===== config.mk =====
export PLATFORM = asap7
export DESIGN_NAME = reservation_station
export DESIGN_NICKNAME = d
export VERILOG_FILES = /design/src/rtl/tomasulo_pkg.sv /design/src/rtl/rs_entry.sv /design/src/rtl/reservation_station.sv
export SDC_FILE = /design/constraint.sdc
export NUM_CORES = 1
export LEC_CHECK = 0
export BUFFER_PORTS_ARGS = -buffer_cell BUFx2_ASAP7_75t_R
export CAP_MARGIN = 40
export CORE_ASPECT_RATIO = 0.75
export CORE_MARGIN = 1.5
export CORE_UTILIZATION = 59
export CORNER = BC
export DETAILED_ROUTE_END_ITERATION = 8
export PLACE_DENSITY = 0.89
export SETUP_SLACK_MARGIN = 50.0
export SLEW_MARGIN = 25
export SYNTH_ARGS = -nofsm -noshare
export SYNTH_HDL_FRONTEND = slang
export SYNTH_SLANG_ARGS = --single-unit

===== constraint.sdc =====
# times in ps, capacitances in fF
create_clock -name clock -period 272 [get_ports clock]
set_clock_uncertainty 5 [all_clocks]
set_input_delay 40.8 -clock clock [delete_from_list [all_inputs] [get_ports clock]]
set_output_delay 40.8 -clock clock [all_outputs]
set_load 1 [all_outputs]

===== src/rtl/tomasulo_pkg.sv =====
// Shared Tomasulo definitions: operation encodings, the "no producer" tag and
// default datapath widths used by the reservation station and its slots.
package tomasulo_pkg;

    localparam int DATA_W_DEF = 16;
    localparam int TAG_W_DEF  = 3;
    localparam int OP_W_DEF   = 2;
    localparam int TAG_NONE   = 0;

    typedef enum logic [1:0] {
        OP_ADD = 2'd0,
        OP_SUB = 2'd1,
        OP_MUL = 2'd2,
        OP_DIV = 2'd3
    } op_e;

endpackage


===== src/rtl/rs_entry.sv =====
// One reservation-station slot: holds an op and its two operands, and snoops the
// CDB so operands still waiting on a producer tag capture the broadcast value.
module rs_entry
    import tomasulo_pkg::*;
#(
    parameter int DATA_W = DATA_W_DEF,
    parameter int TAG_W  = TAG_W_DEF,
    parameter int OP_W   = OP_W_DEF
) (
    input  logic              clock,
    input  logic              reset,
    input  logic              flush,
    input  logic              alloc,
    input  logic              dispatch,
    input  logic [OP_W-1:0]   issue_op,
    input  logic [DATA_W-1:0] issue_vj,
    input  logic [TAG_W-1:0]  issue_qj,
    input  logic [DATA_W-1:0] issue_vk,
    input  logic [TAG_W-1:0]  issue_qk,
    input  logic              cdb_valid,
    input  logic [TAG_W-1:0]  cdb_tag,
    input  logic [DATA_W-1:0] cdb_data,
    output logic              busy,
    output logic              ready,
    output logic [OP_W-1:0]   op,
    output logic [DATA_W-1:0] vj,
    output logic [DATA_W-1:0] vk
);
    localparam logic [TAG_W-1:0] NO_TAG = TAG_W'(TAG_NONE);

    logic              busy_q, busy_d;
    logic [OP_W-1:0]   op_q, op_d;
    logic [DATA_W-1:0] vj_q, vj_d, vk_q, vk_d;
    logic [TAG_W-1:0]  qj_q, qj_d, qk_q, qk_d;
    logic              hit_j, hit_k, byp_j, byp_k;

    assign hit_j = busy_q && cdb_valid && (qj_q != NO_TAG) && (qj_q == cdb_tag);
    assign hit_k = busy_q && cdb_valid && (qk_q != NO_TAG) && (qk_q == cdb_tag);
    // Producer broadcasting in the issue cycle would otherwise be missed forever.
    assign byp_j = cdb_valid && (issue_qj != NO_TAG) && (issue_qj == cdb_tag);
    assign byp_k = cdb_valid && (issue_qk != NO_TAG) && (issue_qk == cdb_tag);

    always_comb begin
        busy_d = busy_q;
        op_d   = op_q;
        vj_d   = vj_q;
        qj_d   = qj_q;
        vk_d   = vk_q;
        qk_d   = qk_q;
        if (flush) begin
            busy_d = 1'b0;
            qj_d   = NO_TAG;
            qk_d   = NO_TAG;
        end else if (alloc) begin
            busy_d = 1'b1;
            op_d   = issue_op;
            vj_d   = byp_j ? cdb_data : issue_vj;
            qj_d   = byp_j ? NO_TAG : issue_qj;
            vk_d   = byp_k ? cdb_data : issue_vk;
            qk_d   = byp_k ? NO_TAG : issue_qk;
        end else begin
            if (dispatch) busy_d = 1'b0;
            if (hit_j) begin
                vj_d = cdb_data;
                qj_d = NO_TAG;
            end
            if (hit_k) begin
                vk_d = cdb_data;
                qk_d = NO_TAG;
            end
        end
    end

    always_ff @(posedge clock or negedge reset) begin
        if (!reset) begin
            busy_q <= 1'b0;
            op_q   <= '0;
            vj_q   <= '0;
            qj_q   <= '0;
            vk_q   <= '0;
            qk_q   <= '0;
        end else begin
            busy_q <= busy_d;
            op_q   <= op_d;
            vj_q   <= vj_d;
            qj_q   <= qj_d;
            vk_q   <= vk_d;
            qk_q   <= qk_d;
        end
    end

    assign busy  = busy_q;
    assign ready = busy_q && (qj_q == NO_TAG) && (qk_q == NO_TAG);
    assign op    = op_q;
    assign vj    = vj_q;
    assign vk    = vk_q;

endmodule


===== src/rtl/reservation_station.sv =====
// Tomasulo reservation station: allocates the lowest free slot on issue, dispatches
// the lowest ready slot to one functional unit and tracks occupancy.
module reservation_station
    import tomasulo_pkg::*;
#(
    parameter int NUM_ENTRIES = 3,
    parameter int DATA_W      = DATA_W_DEF,
    parameter int TAG_W       = TAG_W_DEF,
    parameter int OP_W        = OP_W_DEF,
    parameter int BASE_TAG    = 1
) (
    input  logic                               clock,
    input  logic                               reset,
    input  logic                               flush,
    input  logic                               issue_valid,
    output logic                               issue_ready,
    input  logic [OP_W-1:0]                    issue_op,
    input  logic [DATA_W-1:0]                  issue_vj,
    input  logic [TAG_W-1:0]                   issue_qj,
    input  logic [DATA_W-1:0]                  issue_vk,
    input  logic [TAG_W-1:0]                   issue_qk,
    output logic [TAG_W-1:0]                   issue_tag,
    input  logic                               cdb_valid,
    input  logic [TAG_W-1:0]                   cdb_tag,
    input  logic [DATA_W-1:0]                  cdb_data,
    output logic                               fu_valid,
    input  logic                               fu_ready,
    output logic [OP_W-1:0]                    fu_op,
    output logic [DATA_W-1:0]                  fu_a,
    output logic [DATA_W-1:0]                  fu_b,
    output logic [TAG_W-1:0]                   fu_tag,
    output logic [$clog2(NUM_ENTRIES+1)-1:0]   busy_count
);
    localparam int IDX_W = (NUM_ENTRIES > 1) ? $clog2(NUM_ENTRIES) : 1;
    localparam int CNT_W = $clog2(NUM_ENTRIES + 1);

    if (NUM_ENTRIES < 1 || NUM_ENTRIES > 8 || BASE_TAG < 1 ||
        BASE_TAG + NUM_ENTRIES - 1 >= (1 << TAG_W)) begin : g_bad_cfg
        $fatal(1, "reservation_station: NUM_ENTRIES/BASE_TAG out of range for TAG_W");
    end

    logic [NUM_ENTRIES-1:0] busy, ready, alloc, disp;
    logic [OP_W-1:0]        e_op [NUM_ENTRIES];
    logic [DATA_W-1:0]      e_vj [NUM_ENTRIES];
    logic [DATA_W-1:0]      e_vk [NUM_ENTRIES];
    logic [IDX_W-1:0]       free_idx, sel_idx;
    logic                   free_found, sel_found, issue_fire, disp_fire;
    logic [CNT_W-1:0]       count_q, count_d;

    // Both encoders scan high to low so the lowest matching index wins.
    always_comb begin
        free_found = 1'b0;
        free_idx   = '0;
        sel_found  = 1'b0;
        sel_idx    = '0;
        for (int i = NUM_ENTRIES - 1; i >= 0; i--) begin
            if (!busy[i]) begin
                free_found = 1'b1;
                free_idx   = IDX_W'(i);
            end
            if (ready[i]) begin
                sel_found = 1'b1;
                sel_idx   = IDX_W'(i);
            end
        end
    end

    assign issue_ready = free_found;
    assign issue_fire  = issue_valid && free_found && !flush;
    assign issue_tag   = (issue_valid && free_found) ? TAG_W'(BASE_TAG) + TAG_W'(free_idx) : '0;

    assign fu_valid  = sel_found;
    assign disp_fire = sel_found && fu_ready && !flush;
    assign fu_op     = sel_found ? e_op[sel_idx] : '0;
    assign fu_a      = sel_found ? e_vj[sel_idx] : '0;
    assign fu_b      = sel_found ? e_vk[sel_idx] : '0;
    assign fu_tag    = sel_found ? TAG_W'(BASE_TAG) + TAG_W'(sel_idx) : '0;

    for (genvar g = 0; g < NUM_ENTRIES; g++) begin : g_entry
        assign alloc[g] = issue_fire && (free_idx == IDX_W'(g));
        assign disp[g]  = disp_fire && (sel_idx == IDX_W'(g));

        rs_entry #(
            .DATA_W (DATA_W),
            .TAG_W  (TAG_W),
            .OP_W   (OP_W)
        ) u_entry (
            .clock     (clock),
            .reset     (reset),
            .flush     (flush),
            .alloc     (alloc[g]),
            .dispatch  (disp[g]),
            .issue_op  (issue_op),
            .issue_vj  (issue_vj),
            .issue_qj  (issue_qj),
            .issue_vk  (issue_vk),
            .issue_qk  (issue_qk),
            .cdb_valid (cdb_valid),
            .cdb_tag   (cdb_tag),
            .cdb_data  (cdb_data),
            .busy      (busy[g]),
            .ready     (ready[g]),
            .op        (e_op[g]),
            .vj        (e_vj[g]),
            .vk        (e_vk[g])
        );
    end

    always_comb begin
        count_d = count_q;
        if (flush) count_d = '0;
        else       count_d = count_q + CNT_W'(issue_fire) - CNT_W'(disp_fire);
    end

    always_ff @(posedge clock or negedge reset) begin
        if (!reset) count_q <= '0;
        else        count_q <= count_d;
    end

    assign busy_count = count_q;

endmodule


==> results of run 1 <==
## path summary, 6_finish.rpt
check | endpoint | slack [ps] | startpoint
worst max-delay path | fu_b[0] | -54 | g_entry[0].u_entry.qk_q[1]
worst min-delay path | g_entry[1].u_entry.busy | 2 | flush
worst max register to register | busy_count[1] | 35 | g_entry[1].u_entry.qj_q[0]
worst min register to register | g_entry[0].u_entry.vj[5] | 44 | g_entry[0].u_entry.vj[5]
max in group asynchronous | g_entry[2].u_entry.vk[4] | 190 | reset
min in group asynchronous | g_entry[2].u_entry.vj[1] | 4 | reset
## worst max-delay path: stages, from the launching register on
cell	delay, ps
DFFASRHQNx1	44
BUFx3	19
NAND2x1	7
OR5x2	42
BUFx10	23
AO21x1	19
OA211x2	26
OA21x2	18
BUFx3	13
## report_power, final
part / internal (mW) / switching, mW / leakage (nW)
registers: 0.819 / 0.0911 / 14.0
logic: 0.506 / 0.386 / 60.5
clock network: 0.399 / 0.341 / 4.38
total: 1.72 / 0.818 / 78.9
## logic make-up after synthesis
logic type      Yosys count
other cells               2
xor+xnor                 22
flops                   125
buf+inv                 183
compound gates          269
simple gates            144
## flip-flops by register name, summed over array words and instances, names as in the netlist
register / cells
g_entry.u_entry.op: 6
g_entry.u_entry.vk: 48
g_entry.u_entry.vj: 48
g_entry.u_entry.qj_q: 9
busy_count: 2
g_entry.u_entry.busy: 3
g_entry.u_entry.qk_q: 9
## Yosys cell counts, drive strengths merged
cell / n / share of area, %
AND2: 20 / 1.7
OA222: 13 / 2.1
OA21: 42 / 3.9
XNOR2: 19 / 2.9
OR5: 3 / 0.32
XOR2: 3 / 0.46
NOR3: 2 / 0.29
BUF: 60 / 4.6
OA211: 38 / 4.1
OA22: 1 / 0.13
AO221: 7 / 0.94
AND5: 2 / 0.21
TIELO: 1 / 0.040
OR3: 15 / 1.2
NOR2: 51 / 4.2
AO21: 68 / 5.5
OAI21: 4 / 0.43
INV: 123 / 5.0
AO32: 33 / 3.5
OAI22: 1 / 0.13
NAND3: 8 / 1.4
AO22: 4 / 0.48
AND3: 22 / 1.8
TIEHI: 1 / 0.040
DFFASRHQN: 125 / 44
AO31: 1 / 0.21
AOI21: 1 / 0.11
OR4: 3 / 0.29
OR2: 5 / 0.40
NAND2: 10 / 0.86
AO222: 56 / 9.0
AND4: 3 / 0.28
## per-stage QoR
step | TNS [ps] | instances | area, um2 | total power [mW] | util (%)
after CTS | -1556 | 1150 | 137 | 2.49 | 75.4
after global routing | -1892 | 1182 | 141 | 2.59 | 77.4
after floorplan | 0 | 870 | 115 | 1.56 | -
final | -1714 | 1182 | 141 | 2.54 | 77.4
after detailed placement | 0 | 1038 | 123 | 1.72 | 67.7
after global placement | 0 | 1038 | 123 | 1.71 | 67.7
## placed cells by master, fill, tap and decap left out, types with 4 or more instances in the layout
cell type	synthesis	routed
AND3x1	22	17
BUFx10	0	17
AO222x2	56	56
DFFASRHQNx1	125	125
OR3x2	3	6
OAI21x1	4	4
AND2x4	1	4
INVx5	0	6
NAND3x1	6	6
NOR2x1	50	47
NOR2x2	1	5
TIEHIx1	1	125
OA211x2	38	38
AO21x1	67	64
BUFx6f	7	25
AO21x2	1	4
OR3x1	12	9
XNOR2x2	12	12
INVx1	122	121
OA222x2	13	13
AND2x2	19	16
XNOR2x1	7	7
BUFx2	44	137
OA21x2	42	43
AO221x1	7	7
AO32x1	33	33
NAND2x1	9	8
BUFx3	8	85
AO22x1	4	4
## per-layer routing
metal / track usage, % / vias to the layer above / wire [um] / share of wire [%]
M1: - / 3278 / - / -
M2: 29.0 / 4952 / 817 / 26
M3: 26.0 / 1238 / 1500 / 48
M4: 5.71 / 136 / 702 / 22
M5: 3.73 / 10 / 108 / 3.4
M6: 0 / 2 / 8 / 0.25
M7: 0 / - / 4 / 0.13
## cell type report
cell class              instances  area [um2]  area share [%]
clock buffers                  18        3.54            2.52
clock inverters                14        1.74            1.23
inverters                     123        5.41            3.85
multi-input cells             438        52.6            37.4
flip-flops and latches        125        47.4            33.7
well taps                      86        2.51            1.78
tie cells                     127        5.55            3.95
repair buffers                251        21.9            15.6
## timing repair
action                                 CTS  global route
gates cloned                             6             4
setup buffers                           21            24
resized for setup                       51            35
pin swaps                               45            40
hold buffers                            53             4
endpoints found under the hold margin  135             4
setup endpoints to repair               99           137
==> results.cfg, run 1 <==
[yosys]
synth_comb_area_leader = compound AO/OA/AOI/OAI gates
synth_cells = 745
ys_ff_latch = 125
synth-xor-area-share_pct = 3.35
ys_types = 45
synth_compound_area_share_pct = 30.5
synth_area_um2 = 109
seq_area_frac_synth_pct = 43.5
yosys.area_share.simple_pct = 12.9
ys_warn_count = 1
synth_adder_area_share_pct = 0
syn_avg_cell_area_um2 = 0.146

[die]
fp.dieW_um = 18.7
io_pins = 109
rows = 43
core_um2 = 182
fp.dieH_um = 14.8
initial_utilization_pct = 59.9
die-area_um2 = 276

[cts]
cts_made_buffers = 17
cts_root_buf = BUFx4
clockBufferDepth = 2
clk_latency_ps = 63
cts.clk_slew.worst_paths_ps = 12
h-tree-depth = 4
cts_sinks = 125
cts_tree = built

[global_routing]
grt_usage_pct = 13.1
grt_pass1_wl_um = 4540
gr-total-overflow = 0
grt_max_degree = 42
grt_pass1_vias = 8536

[timing]
drv_slew = 0
hold_viol = 0
worst_slew_pin_slew_ps = 87.7
setup_ws_ps = -54.3
fin_crit_sh_pct = 120
rsz0062_at_grt = yes
hold-worst-slack_ps = 2.12
slew_headroom_pct = 72.6
finalSetupViolCount = 36
fin_crit_ps = 326
fmax_mhz = 3060

[place]
portBuffers = 106
dp_hpwl_um = 1950
finalWeightedCongestion = 0.579
place_ws_ps = 13.9

[worst_setup_path]
crit_type = reg -> out
crit_path_max_fanout = 11
endpoint_kind = primary output
required_ps = 226
crit_arrival_ps = 280
start_kind = flop
r2r_cells = 8

[detailed_routing]
drtAntennaViolNets = 0
drc = 0
drtIter0Drc = 441
dr.pass1.iters = 5
wirelength_um = 3140
vias = 9616
wl_per_cell_um = 2.66
vias_per_cell = 8.14

[hold_path]
min_path_type = in -> reg
min_delay_path_depth = 4

[finish]
area_growth_pct = 29.2
num-fill-cells = 734
antenna_cells = 0
nets = 1148
drive_gt1_share_pct = 46.0

[power_and_ir_drop]
ir_drop_uv = 11400
cellLeakagePower_nw = 78.9
p_per_area_mw_per_mm2 = 18100

[run_status]
failed_checks = negative setup slack
run_status = finished with violations

[job]
drv_cap = 0
No activity file was read; power rests on OpenSTA's default activity.
==> run 2, diff against run 1 <==
--- a/config.mk
+++ b/config.mk
@@ -9,12 +9,14 @@
 export CAP_MARGIN = 40
 export CORE_ASPECT_RATIO = 0.75
 export CORE_MARGIN = 1.5
-export CORE_UTILIZATION = 59
+export CORE_UTILIZATION = 60
 export CORNER = BC
 export DETAILED_ROUTE_END_ITERATION = 8
-export PLACE_DENSITY = 0.89
+export PLACE_DENSITY = 0.83
 export SETUP_SLACK_MARGIN = 50.0
 export SLEW_MARGIN = 25
 export SYNTH_ARGS = -nofsm -noshare
 export SYNTH_HDL_FRONTEND = slang
+export SYNTH_HIERARCHICAL = 1
+export SYNTH_MINIMUM_KEEP_SIZE = 0
 export SYNTH_SLANG_ARGS = --single-unit
==> run 2 against run 1 <==
Net effect:
- the run still ends with negative setup slack unresolved
- clock-buffer cell count up 6
- hold slack improved by 0.13 ps
- via count grew 18%
- total power down 9.5%
- non-clock buffer count decreased by 7
- synthesized cell count is 28% higher
- clock power up 9.1%
==> results.cfg, run 2 <==
[worst_setup_path]
endpoint_kind = primary output
critical_path.max_stage_delay_ps = 44
crit_buf_inv = 3
r2r_cells = 12
crit_arrival_ps = 265
r2r_end = g_entry[1].u_entry/vk[6]
r2r-start = g_entry[0].u_entry/busy
required_ps = 226
crit_type = reg -> out
r2r_slack_ps = 5
crit_path_max_fanout = 37
cp_top_family = simple AND/OR/NAND/NOR gates
crit_chain = AND3x2 > AND5x2 > INVx1 > BUFx10 > OA21x2 > BUFx3
start_kind = flop
slowest_stage = DFFASRHQNx1

[die]
fp.dieH_um = 15.8
initial_utilization_pct = 61.8
fp.dieW_um = 20.0
io_pins = 109
core_um2 = 211
rows = 46
die-area_um2 = 315

[yosys]
synth_top_cell_area_share_pct = 36.4
ys_types = 34
async_reset_ff_share_pct = 100
synth_top_area_cell = DFFASRHQNx1
synth_area_um2 = 130
syn_avg_cell_area_um2 = 0.136
synth_common_cells = 177 x INVx1, 133 x AND2x2, 125 x DFFASRHQNx1
seq_area_frac_synth_pct = 36.4
yosysMostFrequentCell = INVx1
ys_ff_latch = 125
synth_cells = 957
synth.area.top_cells = DFFASRHQNx1 36%, OA31x2 11%, AND2x2 8.9%
ys_warn_count = 35
synth_ff_type = DFFASRHQNx1

[cts]
cts_sinks = 125
h-tree-depth = 4
cts_made_buffers = 17
clk_latency_ps = 64
cts_tree = built
cts.clk_slew.worst_paths_ps = 12
cts_root_buf = BUFx4
clockBufferDepth = 2

[job]
drv_cap = 0

[power_and_ir_drop]
ir_drop_uv = 6060
cellLeakagePower_nw = 107
finalPower_mw = 2.30
cell_internal_pwr_mw = 1.59
seq_power_share_pct = 34.0
p_per_area_mw_per_mm2 = 13800
pwr-share-comb_pct = 30.9
p_switching_mw = 0.709
swShare_pct = 30.8
pwr-share-clk_pct = 35.0

[detailed_routing]
drtAntennaViolNets = 0
wl_per_cell_um = 2.85
drc = 0
dr.pass1.iters = 4
drtIter0Drc = 344
vias = 11300
vias_per_cell = 8.14
wirelength_um = 3960

[timing]
fin_crit_ps = 311
setup_ws_ps = -38.9
fmax_mhz = 3220
fin_crit_sh_pct = 114
worst_slew_pin_slew_ps = 112
slew_headroom_pct = 64.9
hold_viol = 0
finalSetupViolCount = 37
rsz0062_at_grt = yes
fin_tns_setup_ps = -1124
drv_slew = 0

[hold_path]
min_path_type = in -> reg
holdPathEnd = g_entry[1].u_entry/vj[11]
min_delay_path_depth = 3
min_from = issue_vj[11]

[run_status]
failed_checks = negative setup slack
run_status = finished with violations

[finish]
multiInputGateArea_um2 = 73.7
nets = 1350
post-route-util_pct = 79.2
area_growth_pct = 28.1
layout_common_cells = 170 x INVx1, 125 x DFFASRHQNx1, 125 x TIEHIx1
drive_gt1_share_pct = 48.0
num-fill-cells = 821
layout_commonest_cell = INVx1
antenna_cells = 0
regArea_um2 = 47.4
design_area_um2 = 167

[global_routing]
grt_max_degree = 58
gr-total-overflow = 0
grt_usage_pct = 12.6
grt_pass1_wl_um = 5010
grt_pass1_vias = 9346

[place]
finalWeightedCongestion = 0.584
portBuffers = 106
place_ws_ps = 14.0
placed_area_um2 = 144
dp_hpwl_um = 2220
-- run 2: changes by cell type after synthesis, moves of 12 or more --
cell / delta
XNOR2x2: +12
INVx1: +55
NAND2x1: +27
AO21x1: +17
AOI21x1: +43
OA31x2: +65
AND2x2: +114
OA222x2: -13
AO32x1: -15
AO221x1: +28
NOR2x1: -36
AO222x2: -56
-- run 2: worst reg2reg max path, stage by stage (launching register included) --
cell	delay (ps)
DFFASRHQNx1	48
INVx2	11
BUFx3	14
BUFx6f	13
BUFx6f	12
BUFx6f	11
AND4x2	29
INVx3	13
BUFx3	17
AOI21x1	18
BUFx3	24
AND2x4	17
OA31x2	18
-- run 2: kinds of logic (layout without fill, tap and decap cells) --
kind of cell              Yosys count  in the layout  synth area share, %
AOI/OAI and AO/OA                 328            328                 33.1
other                               5            127                0.168
and+or+nand+nor                   234            234                 16.2
xor gates and xnor gates           30             30                 3.77
buffers and inverters             235            453                 10.3
DFF                               125            125                 36.4
-- run 2: how the worst max path moves through the flow --
stage / depth (start not counted) / to / slack, ps / start
2_1_floorplan: 7 / fu_b[10] / 46 / g_entry[1].u_entry/qj_q[2]
5_1_grt: 6 / fu_a[1] / -36 / g_entry[0].u_entry/qj_q[0]
3_5_place_dp: 7 / g_entry[1].u_entry/vj[4] / 14 / cdb_tag[2]
6_report: 6 / fu_a[1] / -39 / g_entry[0].u_entry/qj_q[1]
3_3_place_gp: 7 / g_entry[1].u_entry/vj[5] / 17 / cdb_tag[2]
4_1_cts: 8 / fu_a[13] / -22 / g_entry[1].u_entry/qj_q[2]
-- run 2: final cells by class --
cell class / count / area share [%]
multi-input cells: 592 / 44.2
flip-flops and latches: 125 / 28.4
repair buffers: 244 / 14.4
inverters: 178 / 4.83
tie cells: 127 / 3.33
clock buffers: 24 / 2.83
well taps: 92 / 1.61
clock inverters: 7 / 0.350
-- run 2: stage by stage --
stage	hold WS, ps	std cells
finish	2.25	1389
floorplan	18.9	1079
global placement	33.9	1251
detailed placement	34.5	1251
global route	0.524	1389
CTS	1.01	1337
-- run 2: timing repair --
action,CTS,global route
endpoints found under the setup margin,138,137
pin swaps,7,97
setup buffers,41,30
hold endpoints to repair,46,7
gates resized for setup,79,139
hold buffers,10,6
cloned,4,16
-- run 2: layer usage --
metal / GRT usage [%] / vias to the layer above / part of all wire [%] / wire [um]
M7: 0 / - / 0 / 0
M6: 0 / 0 / 0.025 / 1
M5: 3.10 / 2 / 4.0 / 160
M4: 4.99 / 198 / 20 / 775
M3: 25.9 / 1397 / 50 / 1970
M2: 27.3 / 5952 / 26 / 1050
M1: - / 3756 / - / -
-- run 2: power by group through the flow --
stage / clock [mW] / combinational, mW / sequential, mW
floorplan: 0 / 0.491 / 0.785
global placement: 0 / 0.600 / 0.790
detailed placement: 0 / 0.610 / 0.793
CTS: 0.796 / 0.646 / 0.781
global route: 0.825 / 0.735 / 0.788
finish: 0.807 / 0.712 / 0.783
